### config.mk
export PLATFORM = ihp-sg13g2
export DESIGN_NAME = irq_ctrl
export DESIGN_NICKNAME = d
export VERILOG_FILES = /design/src/rtl/irq_ctrl.sv
export SDC_FILE = /design/constraint.sdc
export NUM_CORES = 1
export LEC_CHECK = 0
export BUFFER_PORTS_ARGS = -buffer_cell sg13g2_buf_2
export CORE_MARGIN = 20
export CORE_UTILIZATION = 56
export DETAILED_ROUTE_END_ITERATION = 8
export PLACE_DENSITY = 0.94
export SETUP_SLACK_MARGIN = 0.02
export SLEW_MARGIN = 10
export SYNTH_ARGS = -nofsm -noshare
export SYNTH_HDL_FRONTEND = slang
export SYNTH_SLANG_ARGS = --single-unit
### constraint.sdc
create_clock -name clk -period 3.67 [get_ports clk]
set_clock_uncertainty 0.2 [all_clocks]
set_input_delay 0.1835 -clock clk [delete_from_list [all_inputs] [get_ports clk]]
set_output_delay 0.1835 -clock clk [all_outputs]
set_load 0.1 [all_outputs]
### src/rtl/irq_ctrl.sv
// irq_ctrl: prioritised external interrupt controller driving cp0 ir_in.
// Build option IRQ_LEVEL_EN selects level-sensitive sources (default: edge).
module irq_ctrl #(
  parameter int N_SRC = 8,
  parameter int ID_W  = 3
) (
  input  logic             clk,
  input  logic             rst,
  input  logic [N_SRC-1:0] irq_src,
  input  logic             mask_we,
  input  logic [N_SRC-1:0] mask_wdata,
  input  logic             ack,
  output logic             ir_out,
  output logic [ID_W-1:0]  cause_id,
  output logic             busy,
  output logic [N_SRC-1:0] pending,
  output logic [N_SRC-1:0] mask
);

  localparam logic [1:0] S_IDLE = 2'd0;
  localparam logic [1:0] S_REQ  = 2'd1;
  localparam logic [1:0] S_SVC  = 2'd2;

  logic [1:0]       state;
  logic [1:0]       state_nx;
  logic [N_SRC-1:0] s1;
  logic [N_SRC-1:0] s2;
  logic [N_SRC-1:0] req;
  logic [N_SRC-1:0] grant;
  logic [ID_W-1:0]  win_id;
  logic             claim;

  // two-flop synchroniser on every raw line
  always_ff @(posedge clk or posedge rst) begin
    if (rst) begin
      s1 <= '0;
      s2 <= '0;
    end else begin
      s1 <= irq_src;
      s2 <= s1;
    end
  end

`ifdef IRQ_LEVEL_EN

  // level mode: pending simply mirrors the synchronised line
  always_comb begin
    pending = s2;
  end

`else

  logic [N_SRC-1:0] s3;
  logic [N_SRC-1:0] rise;
  logic [N_SRC-1:0] clr;
  logic [N_SRC-1:0] pend_q;

  // history flop for rising-edge detection
  always_ff @(posedge clk or posedge rst) begin
    if (rst) begin
      s3 <= '0;
    end else begin
      s3 <= s2;
    end
  end

  // edge detect and claim-clear; a fresh edge beats the clear
  always_comb begin
    rise = s2 & ~s3;
    clr  = claim ? grant : '0;
  end

  // sticky pending bits, independent of the mask
  always_ff @(posedge clk or posedge rst) begin
    if (rst) begin
      pend_q <= '0;
    end else begin
      pend_q <= (pend_q & ~clr) | rise;
    end
  end

  // expose the sticky register to software
  always_comb begin
    pending = pend_q;
  end

`endif

  // software mask, all sources disabled out of reset
  always_ff @(posedge clk or posedge rst) begin
    if (rst) begin
      mask <= '0;
    end else if (mask_we) begin
      mask <= mask_wdata;
    end
  end

  // lowest enabled pending index wins
  always_comb begin
    req    = pending & mask;
    grant  = req & (~req + N_SRC'(1));
    claim  = (state == S_IDLE) && (|req);
    win_id = '0;
    for (int i = 0; i < N_SRC; i++) begin
      if (grant[i]) begin
        win_id = win_id | ID_W'(i);
      end
    end
  end

  // claim / pulse / service sequencing
  always_comb begin
    state_nx = state;
    unique case (1'b1)
      (state == S_IDLE): begin
        if (claim) begin
          state_nx = S_REQ;
        end
      end
      (state == S_REQ): begin
        state_nx = S_SVC;
      end
      (state == S_SVC): begin
        if (ack) begin
          state_nx = S_IDLE;
        end
      end
      default: begin
        state_nx = S_IDLE;
      end
    endcase
  end

  // state register, abandoned immediately on reset
  always_ff @(posedge clk or posedge rst) begin
    if (rst) begin
      state <= S_IDLE;
    end else begin
      state <= state_nx;
    end
  end

  // one-cycle request pulse to cp0
  always_ff @(posedge clk or posedge rst) begin
    if (rst) begin
      ir_out <= 1'b0;
    end else begin
      ir_out <= claim;
    end
  end

  // claimed id, held until the next claim
  always_ff @(posedge clk or posedge rst) begin
    if (rst) begin
      cause_id <= '0;
    end else if (claim) begin
      cause_id <= win_id;
    end
  end

  // outstanding-interrupt flag
  always_comb begin
    busy = (state != S_IDLE);
  end

endmodule

---- After elaboration in Yosys (flattened, before gate mapping) ----
Cells that the tools add are included.
cells by class
  bitwise gates (word level) .............. 8
  reduce and logical (&&, ||, !) cells .... 5
  multiplexer cells ....................... 11
  $add $sub $neg .......................... 1
  eq/ne operators ......................... 4
operator list
  operator                                        count
  bitwise AND 8 bit                               4
  NOT 8 bit                                       3
  two-way mux 3 bit                               4
  adder 8 x 1 -> 8 bit (second input constant)    1
  two-way mux 2 bit                               4
  two-way mux 8 bit                               1
  OR 8 bit                                        1
  OR reduction 8 bit                              1
  one-hot mux 2 bit (3 select lines)              1
  inequality test 2 bit (second input constant)   2
  == test 2 x 1 -> 1 bit (second input constant)  1
  == test 2 bit (second input constant)           1
  logical NOT 2 bit                               1
  AND reduction 2 bit                             1
  nonzero test 2 bit                              1
  logical AND 1 bit                               1
  two-way mux 1 bit                               1
storage, ports and cells
  register bits ........................... 46
  output and inout port bits .............. 21
  logic and storage cells ................. 37
  input bits .............................. 20

---- Longest topological paths before layout ----
  word-level depth ........................ 11
  depth in mapped cells ................... 4
  mapped depth without buffers ............ 4

---- Least setup slack after synthesis ----
Ideal clock, no wire load.
  kind .................................... flip-flop to flip-flop
  start ................................... register pend_q[1] (netlist: pending[1])
  end ..................................... register cause_id[0]
  library setup time ...................... 0.126 ns
  period minus slack after synthesis ...... 1.441 ns
  arrival ................................. 1.115 ns
  cell stages (with the launch flop) ...... 5
  slack ................................... 2.229 ns
  data required time ...................... 3.344 ns
  buffers on the path ..................... 0
  cells stage by stage .................... dfrbpq_1 a22oi_1 nand4_1 nand2_2 mux2_1
on the way
  cells in the longest elaborated chain, start to end .. 11
  elaborated cells on any way between the ends .. 13
  classes of those cells .................. 1 x add/sub; 7 x mux; 3 x bitwise; 2 x reduce/logical
ends and longest elaborated chain
  element                          RTL line  source
  start: declaration               56        logic [N_SRC-1:0] pend_q;
  start signal: assignment         78        pend_q <= (pend_q & ~clr) | rise;
  bitwise AND 8 bit (*)            100       req = pending & mask;
  NOT 8 bit                        101       grant = req & (~req + N_SRC'(1));
  adder 8 x 1 -> 8 bit             101
  bitwise AND 8 bit                101
  two-way mux 1 bit                105       if (grant[i]) begin
  two-way mux 2 bit (2 in series)  105
  two-way mux 3 bit (4 in series)  105
  end signal: assignment           157       cause_id <= win_id;
  end: declaration                 14        output logic [ID_W-1:0] cause_id,
Every way passes the cells marked *; elsewhere a longest branch is shown, timed or not.
A chain may end at the register's enable or synchronous reset.

---- Worst setup path after layout ----
  start ................................... register state[0]
  end ..................................... output port busy
on the way
  cells in the longest elaborated chain, start to end .. 1
ends and longest elaborated chain
  element                   RTL line  source
  start: declaration        24        logic [1:0] state;
  start signal: assignment  139       state <= state_nx;
  nonzero test 2 bit        163       busy = (state != S_IDLE);
  end: declaration          15        output logic busy,
No other way between the ends.

==> summary.md <==
| Metric | Value |
|---|---|
| Worst hold path cell count | 0 |
| Outcome | finished, violations left |
| Initial Util | 59.9% |
| Layout Cells excl Fill | 201 |
| Most frequent cells in the layout | 46 x dfrbpq_1, 40 x buf_2, 22 x dlygate4sd3_1 |
| Post-Syn Nets | about 140 |
| Area delta synth->final | 30.7% |
| Final setup vio count | 0 |
| Reg power frac | 58.2% |
| Core box area | 4930 um^2 |
| Kind of critical path | flop to output port |
| Clock Latency Late Sink | 0.22 ns |
| Min cycle time layout | 1.35 ns |
| CP bufs+invs | 2 |
| Initial antenna violation count | 0 |
| Switch share | 30.8% |
| Residual DRC count | 0 |
| Worst IR drop on VDD | between 3000 and 4000 uV |
| Drt initial violations | 79 |
| Final hold vios | 1 |
| Clock Tree Buf Depth | 2 |
| Root buffer cell | buf_4 |
| Syn Area/Cell | 24.2 um^2 |
| Worst setup SP type | flop |
| Gr usage total | 6.09% |
| First drt pass iteration count | 4 |
| Vias | 1173 |
| Lkg Pwr | 99.6 nW |
| Unrepaired setup endpoints after global routing | no |
| Ys Warns | 1 |
| Crit path DAT | 0.97 ns |
| Max-fanout violation count | 0 |
| Sequential area share after synthesis | 76.3% |
| Die W | 113 um |
| CP cell instances | nor2_1, inv_1, buf_2 |
| Routed wire per std cell | 26.0 um |
| Die area | between 10000 and 15000 um^2 |
| Cell at the slowest stage of the critical path | nor2_1 |
| Normalized max-slew margin | 86.6% |
| Period utilisation layout | 36.9% |
| Nets | about 220 |
| H-tree depth | 3 |
| Clk sink count | 46 |
| GP Congestion | 0.510 |
| Failing checks | hold timing |
| Synth Cell Area | 2960 um^2 |
| Vias in the first global route | between 1000 and 1500 |
| Hold slack | -0.00109 ns |
| Pin count of the biggest net entering global routing | 9 |
| Slowest stage delay, CP | 0.28 ns |
| IO Count | just over 40 |
| Pwr dens | 352 nW/um^2 |
| Dpl cells | 168 |
| Setup_tns | 0 ns |
| Port buffer count | 40 |
| Comb power frac | 27.8% |
| Avg Vias per Cell | 5.84 |
| Gate Count Post-Synth | 122 |
| Pint | roughly 0.00094 W |
| Most common cell after layout, fill and taps aside | dfrbpq_1 |
| CP max FO | 8 |
| CP Depth | 3 |
| Setup Buffers After CTS | 0 |
| Post-route ant nets | 0 |
| Worst-Margin Slew | approximately 0.34 ns |
| Clock transition at path regs | 0.04 ns |
| Global route overflow | 0 |
| Max Cap Viol | 0 |
| Total CTS buffers | 9 |
| R2R depth | 4 |
| NetSw | 0.000419 W |
| Synthesized flop and latch total | 46 |
| CP required | 3.29 ns |
| Peak Freq | 739 MHz |
| Well-Tap Cells | 0 |
| CTS tree | built |
| First-pass GRT wire length | 8.09 mm |
| Share of layout cells above drive strength 1 | 24.9% |
| Cell family with most CP delay | buffers and inverters |
| Clk pwr share | 14.1% |
| Count of pins over their slew limit | 0 |
| Worst min path class | flop to flop |
| WL final | 5.23 mm |
| Cell Rows | 18 |
| Total power | between 0.001 and 0.0015 W |
| DP HPWL | around 3.8 mm |
| Antenna cells | 0 |
| Die Ht | 113 um |
| # fillers | 178 |
| Crit end category | output port |
| Synth cell types | 15 |
flip-flops by register name (all words and copies together) (netlist names):
name      count
pending       8
s1            8
s2            8
state         2
ir_out        1
mask          8
cause_id      3
s3            8
cells by family after synthesis:
logic type             after synthesis  synth area share [%]
flip-flops                          46                  76.3
AO/OA/AOI/OAI                       26                  8.65
multiplexers                         8                  4.91
buffers and inverters               20                  3.75
AND/OR/NAND/NOR                     22                  6.45
final timing paths:
check                                           from  slack [ns]                       to
worst max-delay path            state[0]$_DFFE_PP0P_        2.32                     busy
worst min-delay path                 s1[4]$_DFF_PP0_      -0.001          s2[4]$_DFF_PP0_
worst max register to register  pending[0]$_DFF_PP0_        2.42  cause_id[2]$_DFFE_PP0P_
worst min register to register       s1[4]$_DFF_PP0_      -0.001          s2[4]$_DFF_PP0_
max in group asynchronous                        rst        2.46     pending[1]$_DFF_PP0_
min in group asynchronous                        rst        0.08          s1[7]$_DFF_PP0_
cells in the mapped netlist:
library cell   n  area share [%]
a21o_1         1            0.43
a21oi_1        1            0.31
a22oi_1        9             3.3
and2_1         3            0.92
buf_1          1            0.25
dfrbpq_1      46              76
inv_1         19             3.5
mux2_1         8             4.9
nand2_1        8             2.0
nand2_2        1            0.37
nand2b_1       3            0.92
nand3_1        3            0.92
nand4_1        3             1.1
nor2_1         1            0.25
o21ai_1       15             4.6
power by group through the flow:
stage | registers (W) | clock network (W) | logic [W]
2_1_floorplan | 0.000968 | 0 | 0.000110
3_5_place_dp | 0.000797 | 0 | 0.000364
4_1_cts | 0.000790 | 0.000197 | 0.000379
3_3_place_gp | 0.000794 | 0 | 0.000358
5_1_grt | 0.000796 | 0.000216 | 0.000397
6_report | 0.000791 | 0.000191 | 0.000378
repair_timing:
item | CTS | global route
hold buffers | 22 | 0
gates resized for setup | 0 | 0
endpoints found under the hold margin | 20 | 0
area by class of cell:
cell class              instances  area (um^2)  area share (%)
clock inverters                 2         10.9           0.282
flip-flops and latches         46         2250            58.3
repair buffers                 69          773            20.0
inverters                      19          103            2.68
clock buffers                   9          131            3.38
multi-input cells              56          591            15.3
through the flow:
step | setup slack (ns) | instance area [um^2] | hold slack (ns) | utilization (%)
2_1_floorplan | 2.23 | 2960 | -0.0164 | -
3_3_place_gp | 2.31 | 3360 | -0.0160 | 68.2
3_5_place_dp | 2.24 | 3360 | -0.0158 | 68.2
4_1_cts | 2.31 | 3860 | 0.000898 | 78.3
5_1_grt | 2.23 | 3860 | 0.00913 | 78.3
6_report | 2.32 | 3860 | -0.00109 | 78.3
routing by layer:
metal	GRT usage, %	vias up	wire [um]
Metal5	0	-	17
Metal4	0.154	3	316
Metal3	8.05	58	2130
Metal2	17.4	506	2760
Metal1	-	606	-
Note: power is estimated with default switching activity, not from simulation.
